$ cat src/rtl/frida_readout_pkg.sv
// frida_readout_pkg: shared types and constants for the comparator readout path
package frida_readout_pkg;
    localparam int NCYC_DEFAULT = 16;
    localparam int CHW = 4;
    typedef logic [NCYC_DEFAULT-1:0] comp_word_t;
    typedef logic [CHW-1:0] chan_t;
    typedef enum logic {IDLE, CAPTURE} cap_state_e;
endpackage

$ cat src/rtl/sync_ff.sv
// sync_ff: N-stage async-reset synchronizer for a single asynchronous bit
module sync_ff #(
    parameter int N = 2
) (
    input  logic clk,
    input  logic rst_n,
    input  logic d,
    output logic q
);
    logic [N-1:0] r;
    // shift the asynchronous bit through the flop chain
    always_ff @(posedge clk or negedge rst_n) begin
        if (!rst_n) r <= '0;
        else        r <= {r[N-2:0], d};
    end
    assign q = r[N-1];
endmodule

$ cat src/rtl/comp_capture.sv
// comp_capture: assembles strobed comparator decisions into channel-tagged words
module comp_capture #(
    parameter int NCYC        = 16,
    parameter int SYNC_STAGES = 2,
    parameter int CHW         = 4
) (
    input  logic            clk,
    input  logic            rst_n,
    input  logic            comp_in,
    input  logic [CHW-1:0]  mux_sel,
    input  logic            conv_start,
    input  logic            bit_strobe,
    output logic [NCYC-1:0] word_data,
    output logic [CHW-1:0]  word_chan,
    output logic            word_valid,
    input  logic            word_ready,
    output logic            busy,
    output logic            err_abort,
    output logic            err_ovf,
    input  logic            clr_err
);
    import frida_readout_pkg::*;
    localparam int CW = $clog2(NCYC + 1);
    cap_state_e      state, state_nx;
    logic            comp_s;
    logic [NCYC-1:0] sh;
    logic [NCYC-1:0] word_nx;
    logic [CW-1:0]   cnt;
    logic [CHW-1:0]  tag;
    logic            take, done, abort;
    sync_ff #(.N(SYNC_STAGES)) u_sync (
        .clk   (clk),
        .rst_n (rst_n),
        .d     (comp_in),
        .q     (comp_s)
    );
    // left shift after a clear leaves the first decision in the MSB
    assign word_nx = {sh[NCYC-2:0], comp_s};
    assign busy    = (state == CAPTURE);
    // next state; conv_start outranks a same-cycle strobe
    always_comb begin
        state_nx = state;
        take     = 1'b0;
        done     = 1'b0;
        abort    = 1'b0;
        if (state == CAPTURE) begin
            if (conv_start) begin
                abort = 1'b1;
            end else if (bit_strobe) begin
                take = 1'b1;
                if (cnt == CW'(NCYC - 1)) begin
                    done     = 1'b1;
                    state_nx = IDLE;
                end
            end
        end else if (conv_start) begin
            state_nx = CAPTURE;
        end
    end
    // capture datapath: tag latch, shift register and decision count
    always_ff @(posedge clk or negedge rst_n) begin
        if (!rst_n) begin
            state <= IDLE;
            sh    <= '0;
            cnt   <= '0;
            tag   <= '0;
        end else begin
            state <= state_nx;
            if (conv_start) begin
                tag <= mux_sel;
                sh  <= '0;
                cnt <= '0;
            end else if (take) begin
                sh  <= word_nx;
                cnt <= cnt + CW'(1);
            end
        end
    end
    // output register: load when empty or draining this cycle, else drop and flag
    always_ff @(posedge clk or negedge rst_n) begin
        if (!rst_n) begin
            word_data  <= '0;
            word_chan  <= '0;
            word_valid <= 1'b0;
            err_abort  <= 1'b0;
            err_ovf    <= 1'b0;
        end else begin
            if (done && (!word_valid || word_ready)) begin
                word_data  <= word_nx;
                word_chan  <= tag;
                word_valid <= 1'b1;
            end else if (word_valid && word_ready) begin
                word_valid <= 1'b0;
            end
            err_abort <= abort | (err_abort & ~clr_err);
            err_ovf   <= (done & word_valid & ~word_ready) | (err_ovf & ~clr_err);
        end
    end
endmodule

$ cat config.mk
export PLATFORM = ihp-sg13g2
export DESIGN_NAME = comp_capture
export DESIGN_NICKNAME = d
export VERILOG_FILES = /design/src/rtl/frida_readout_pkg.sv /design/src/rtl/sync_ff.sv /design/src/rtl/comp_capture.sv
export SDC_FILE = /design/constraint.sdc
export NUM_CORES = 1
export LEC_CHECK = 0
export BUFFER_PORTS_ARGS = -buffer_cell sg13g2_buf_4
export CAP_MARGIN = 20
export CORE_ASPECT_RATIO = 1.1
export CORE_MARGIN = 35
export CORE_UTILIZATION = 55
export CTS_CLUSTER_SIZE = 8
export DETAILED_ROUTE_END_ITERATION = 16
export HOLD_SLACK_MARGIN = 0.05
export PLACE_DENSITY = 0.8
export SKIP_CTS_REPAIR_TIMING = 1
export SLEW_MARGIN = 20
export SYNTH_ARGS = -nofsm -noshare
export SYNTH_HDL_FRONTEND = slang
export SYNTH_HIERARCHICAL = 1
export SYNTH_SLANG_ARGS = --single-unit
$ cat constraint.sdc
create_clock -name clk -period 1.45 [get_ports clk]
set_clock_uncertainty 0.05 [all_clocks]
set_input_delay 0.145 -clock clk [delete_from_list [all_inputs] [get_ports clk]]
set_output_delay 0.145 -clock clk [all_outputs]
set_load 0.05 [all_outputs]
==> results of run 1 <==
[area by class of cell]
type / instances / area [um2] / area share [%]
clock buffer: 9 / 131 / 2.93
inverter: 3 / 16.3 / 0.366
multi-input combinational: 97 / 1080 / 24.2
timing repair buffer: 60 / 751 / 16.8
clock inverter: 6 / 32.7 / 0.732
sequential: 50 / 2450 / 54.9
[where the power goes]
part | total, mW | internal, mW | switching [mW]
sequential | 1.89 | 1.88 | 0.0102
clock | 0.524 | 0.241 | 0.284
combinational | 0.0925 | 0.0441 | 0.0484
total | 2.50 | 2.16 | 0.342
[metal layers]
metal	global-route usage, %	vias to the layer above
Metal5	0	-
Metal4	0	0
Metal2	9.67	580
Metal1	-	708
Metal3	5.75	13
[path summary, 6_finish.rpt]
check,startpoint,end,slack [ps],cells after the start
min in group asynchronous,rst_n,sh[1]$_DFFE_PN0P_,440,2
max reg2reg,busy$_DFF_PN0_,word_chan[1]$_DFFE_PN0P_,170,4
min reg2reg,u_sync/r[0]$_DFF_PN0_,u_sync/r[1]$_DFF_PN0_,150,0
min,bit_strobe,busy$_DFF_PN0_,140,4
max,busy$_DFF_PN0_,word_chan[1]$_DFFE_PN0P_,170,4
max in group asynchronous,rst_n,word_data[14]$_DFFE_PN0P_,410,4
[worst max-delay path: stages, from the launching register on]
cell and delay [ps]:
dfrbpq_1 260, nand4_1 200, nor4_2 260, buf_2 210, mux2_1 190
[cells by family after synthesis]
family / after synthesis / synth area share, %
AND/OR/NAND/NOR: 48 / 10.9
buffers and inverters: 12 / 3.33
XOR/XNOR: 3 / 1.19
flip-flops: 50 / 67.1
AO/OA/AOI/OAI: 22 / 5.61
multiplexers: 24 / 11.9
[per-stage QoR]
stage                     instances  setup slack [ps]  cell area [um2]  hold WS [ps]
after detailed placement        203               178             4180           138
after global placement          203               285             4180           134
after global routing            225               102             4460           118
final                           225               172             4460           139
after CTS                       218               160             4350         -61.5
after floorplan                 159               162             3650           127
[synth_stat cells]
| master | instances |
|---|---|
| nand3b_1 | 1 |
| mux2_1 | 24 |
| nor2b_1 | 2 |
| or2_1 | 1 |
| nor4_2 | 1 |
| o21ai_1 | 3 |
| nand2b_1 | 1 |
| nand3_1 | 2 |
| a22oi_1 | 1 |
| nand4_1 | 1 |
| and2_1 | 1 |
| inv_1 | 3 |
| buf_8 | 2 |
| dfrbpq_1 | 50 |
| a21oi_1 | 17 |
| xnor2_1 | 2 |
| nor3_1 | 1 |
| nor2_1 | 3 |
| xor2_1 | 1 |
| nand2_1 | 32 |
| or3_1 | 2 |
| a21o_1 | 1 |
| buf_1 | 6 |
| buf_4 | 1 |
[cells in the final DEF (no fill, tap or decap)]
cell,Yosys,final
a21o_1,1,1
nor2_1,3,3
nor3_1,1,1
a21oi_1,17,17
nand2_1,32,32
and2_1,1,1
nand4_1,1,1
o21ai_1,3,3
xnor2_1,2,2
buf_1,6,16
buf_4,1,43
nor4_2,1,1
buf_2,0,3
dlygate4sd3_1,0,7
inv_1,3,9
nor2b_1,2,2
or3_1,2,2
xor2_1,1,1
a22oi_1,1,1
or2_1,1,1
nand3b_1,1,1
dfrbpq_1,50,50
nand3_1,2,2
mux2_1,24,24
nand2b_1,1,1
[flip-flops by register name, indices dropped and copies added, names as in the netlist]
signal      cells
busy            1
cnt             5
err_abort       1
err_ovf         1
sh             15
tag             4
u_sync/r        2
word_chan       4
word_data      16
word_valid      1
==> summary.md, run 1 <==
| Metric | Value |
|---|---|
| VDD IR max | 0.00487 V |
| Root Buffer | buf_4 |
| Clock buffer depth | 2 |
| Tapcell Cnt | 0 |
| Yosys cell types | 24 |
| F_max | 0.783 GHz |
| DR pass1 iterations | 4 |
| Grt total ovfl | 0 |
| Tmin final | 1280 ps |
| DP Wirelength | approximately 5000 um |
| Power, Total | 2.50 mW |
| Setup TNS Final | 0 ps |
| Worst-Skew Late Latency | 230 ps |
| Total of max-cap violations | 0 |
| Final setup fails | 0 |
| Fin. max-slew vios | 0 |
| Fillers | 256 |
| Routed wire length on Metal3 | 2570 um |
| Outcome | finished, final reports clean |
| Layout area overhead | 22.2% |
| Std-Cell Rows | 21 |
| Number of global-route vias before repair | about 1400 |
| Metal2 WL | 3670 um |
| Syn Nets | 170 |
| Diode count | 0 |
| Ys Warns | 4 |
| GP Congestion | approximately 0.50 |
| Critical Path End Type | flop |
| Top layer used by detailed routing | Metal4 |
| Avg Cell Area, Syn | 23.0 um2 |
| Final Core Density | 72.7% |
| Layout cell share with drive strength beyond 1 | a little over a fifth |
| Clk sinks | 50 |
| Crit path kind | flop to flop |
| Via density per instance | between 5 and 6 |
| HP Class | input pin to flop |
| Core footprint | 6130 um2 |
| Die area | 23000 um2 |
| Clk pin slew, worst setup/hold paths | about 50 ps |
| #FFs+latches synth | 50 |
| Die H | ~160 um |
| DRC errors left | 0 |
| Total number of vias | approximately 1300 |
| Num CTS Buffers | 9 |
| Share of the synthesized area in the top cell type | 67.1% |
| GRT Resource Usage Total | 3.75% |
| Initial antenna violation count | 0 |
| Pins over their fanout limit | 0 |
| CTS tree | built |
| Pwr dens | 561 nW/um2 |
| Startpoint Class | flop |
| Post-Syn Area | between 3000 and 4000 um2 |
| Yosys top cell by area | dfrbpq_1 |
| 1st-iter DRT viols | between 90 and 100 |
| Slew margin rel. | 90.4% |
| Seq/Total Area, Yosys | between 60% and 70% |
| Synth Instances | 159 |
| Largest cells by area after synthesis | dfrbpq_1, mux2_1, nand2_1, a21oi_1, buf_8 |
| H-tree Lvls | 3 |
| First-pass GRT wire length | 9440 um |
| Initial Utilization | 59.5% |
| CP Data Required Time | 1510 ps |
| Slew of the pin with the lowest slew margin | 241 ps |
| CP Data Arrival Time | between 1000 and 1500 ps |
| IO buf count | 34 |
| LEAKAGE | 137 nW |
| Post-Route WL | 6270 um |
| Pin count of the biggest net entering global routing | 9 |
| NumNets Final | 232 |
| Final ANT Viol Nets | 0 |
| I/O pins | 35 |
| Die width | 148 um |
| Final Cycle Share | a little under 90% |
| Critical-path maximum fanout | 7 |
| Wire per inst | roughly 28 um |
| Fin. Hold Viols | 0 |
| RSZ-0062 raised after global routing | no |
| Metal4 WL | around 34 um |
No activity file was read; power rests on OpenSTA's default activity.
==> run 2, diff against run 1 <==
--- a/config.mk
+++ b/config.mk
@@ -14,6 +14,7 @@
 export DETAILED_ROUTE_END_ITERATION = 16
 export HOLD_SLACK_MARGIN = 0.05
 export PLACE_DENSITY = 0.8
+export REMOVE_ABC_BUFFERS = 1
 export SKIP_CTS_REPAIR_TIMING = 1
 export SLEW_MARGIN = 20
 export SYNTH_ARGS = -nofsm -noshare
==> run 2 against run 1 <==
Compared with the run above:
- routed wire length grew 0.13%
- register-to-register slack lost 98 ps
- hold slack lost 69 ps
- setup slack lost 98 ps
- total power grew 0.26%
- final area grew 0.24%
- critical path depth grew 1
- clock power grew 1%
- flip-flop and latch count is the same
- combinational power is essentially flat
- critical path type unchanged
- largest power group unchanged
==> summary.md, run 2 (synthesis gave the netlist of run 1 again) <==
| Metric | Value |
|---|---|
| Total number of vias | 1328 |
| FF-to-FF Start | busy$_DFF_PN0_ |
| HP Class | input pin to flop |
| Final ANT Viol Nets | 0 |
| Final Cycle Share | a little over nine tenths |
| Layout area overhead | 22.5% |
| Reg2reg setup slack | 70 ps |
| CTS tree | built |
| Num CTS Buffers | 9 |
| Commonest non-fill, non-tap cell in the layout | dfrbpq_1 |
| Total of max-cap violations | 0 |
| Worst R2R Path Depth | 5 |
| Root Buffer | buf_4 |
| Outcome | finished, final reports clean |
| Clk pwr share | 21.2% |
| Fin. Hold Viols | 0 |
| I/O pins | 35 |
| DP Wirelength | 5030 um |
| NumNets Final | 234 |
| Final setup fails | 0 |
| RSZ-0062 raised after global routing | no |
| Tapcell Cnt | 0 |
| IO buf count | 34 |
| Worst hold start | mux_sel[3] |
| CP Data Arrival Time | ~1400 ps |
| H-tree Lvls | 3 |
| LEAKAGE | roughly 130 nW |
| First-pass GRT wire length | 9510 um |
| Internal | approximately 2.2 mW |
| Biggest register | word_data |
| Clk pin slew, worst setup/hold paths | ~50 ps |
| F_max | 0.727 GHz |
| Slew of the pin with the lowest slew margin | approximately 230 ps |
| Startpoint Class | flop |
| Max reg flops | 16 |
| 1st-iter DRT viols | 42 |
| Via density per instance | ~5.9 |
| Switching power of the nets | 349 uW |
| Most frequent cells in the layout | dfrbpq_1, buf_4, nand2_1 |
| Regs by FF count | word_data x16, sh x15, cnt x5 |
| Clk sinks | 50 |
| Net Sw Frac | 13.9% |
| Final Core Density | 72.9% |
| Power, Total | 2.51 mW |
| Initial antenna violation count | 0 |
| Grt peak-use layer | Metal2 |
| Worst-Skew Late Latency | 230 ps |
| Fin. max-slew vios | 0 |
| Metal4 WL | 74 um |
| Reg-to-reg endpoint | word_data[13]$_DFFE_PN0P_ |
| Clock buffer depth | 2 |
| Pins over their fanout limit | 0 |
| GRT Resource Usage Total | 3.75% |
| Wire per inst | between 20 and 30 um |
| Die H | 155 um |
| Metal4 usage | 0% |
| Slew margin rel. | between 90% and 100% |
| Hold depth | 2 |
| Pin count of the biggest net entering global routing | 9 |
| Initial Utilization | 59.5% |
| VDD IR max | 0.00317 V |
| Diode count | 0 |
| Routed wire length on Metal3 | 2520 um |
| Grt total ovfl | 0 |
| Post-Route WL | about 6300 um |
| CP Data Required Time | 1520 ps |
| Tmin final | 1380 ps |
| Number of global-route vias before repair | 1412 |
| Sequential fraction of design power | 75.2% |
| Fillers | 262 |
| Layout cell share with drive strength beyond 1 | 19.8% |
| Logic pwr share | 3.7% |
| DR pass1 iterations | 4 |
| Die area | 23000 um2 |
| Die width | 148 um |
| Hold Crit Endpoint | tag[3]$_DFFE_PN0P_ |
| Metal2 WL | 3660 um |
| Metal3 usage | 5.73% |
| Crit path kind | flop to flop |
| Critical-path maximum fanout | 8 |
| Metal2 Track Usage GR | 9.67% |
| Core footprint | ~6000 um2 |
| Critical Path End Type | flop |
| Std-Cell Rows | 21 |
| DRC errors left | 0 |
| GP Congestion | 0.498 |
| Pwr dens | 561 nW/um2 |
==> run 2: area by class of cell <==
cell class / count / area (um2) / area share (%)
Clock buffer: 9 / 131 / 2.92
Clock inverter: 6 / 32.7 / 0.730
Inverter: 3 / 16.3 / 0.365
Multi-Input combinational cell: 97 / 1080 / 24.2
Sequential cell: 50 / 2450 / 54.8
Timing Repair Buffer: 62 / 762 / 17.0
==> run 2: worst max-delay path, stage by stage (launching register included) <==
cell and delay, ps:
dfrbpq_1 260, nand4_1 210, nor4_2 190, buf_1 130, buf_1 210, mux2_1 210
==> run 2: how the worst max path moves through the flow <==
stage	startpoint	endpoint	slack (ps)	cells after the start
2_1_floorplan	busy$_DFF_PN0_	word_chan[0]$_DFFE_PN0P_	-510	3
3_3_place_gp	busy$_DFF_PN0_	word_data[14]$_DFFE_PN0P_	210	5
3_5_place_dp	busy$_DFF_PN0_	word_data[1]$_DFFE_PN0P_	110	5
4_1_cts	busy$_DFF_PN0_	word_data[13]$_DFFE_PN0P_	90	5
5_1_grt	busy$_DFF_PN0_	word_data[13]$_DFFE_PN0P_	5	5
6_report	busy$_DFF_PN0_	word_data[13]$_DFFE_PN0P_	70	5
==> run 2: stage by stage <==
step                setup TNS (ps)  hold WS, ps  cell area (um2)  cells  setup slack (ps)
finish                           0         70.2             4470    227              73.9
global route                     0         59.9             4470    227              4.73
CTS                              0        -56.8             4360    220              88.1
detailed placement               0          153             4190    205               108
global placement                 0          136             4190    205               207
floorplan                   -10130          127             3550    150              -506
==> run 2: power by group through the flow <==
stage | combinational, mW | sequential, mW | clock [mW]
finish | 0.0923 | 1.89 | 0.531
global route | 0.0999 | 1.88 | 0.586
CTS | 0.0811 | 1.88 | 0.545
detailed placement | 0.0808 | 1.91 | 0
global placement | 0.0772 | 1.91 | 0
floorplan | 0.0223 | 1.91 | 0
==> run 2: routing by layer <==
layer | vias to the layer above | part of all wire, %
Metal5 | - | 0.32
Metal4 | 3 | 1.2
Metal3 | 21 | 40
Metal2 | 595 | 58
Metal1 | 709 | -
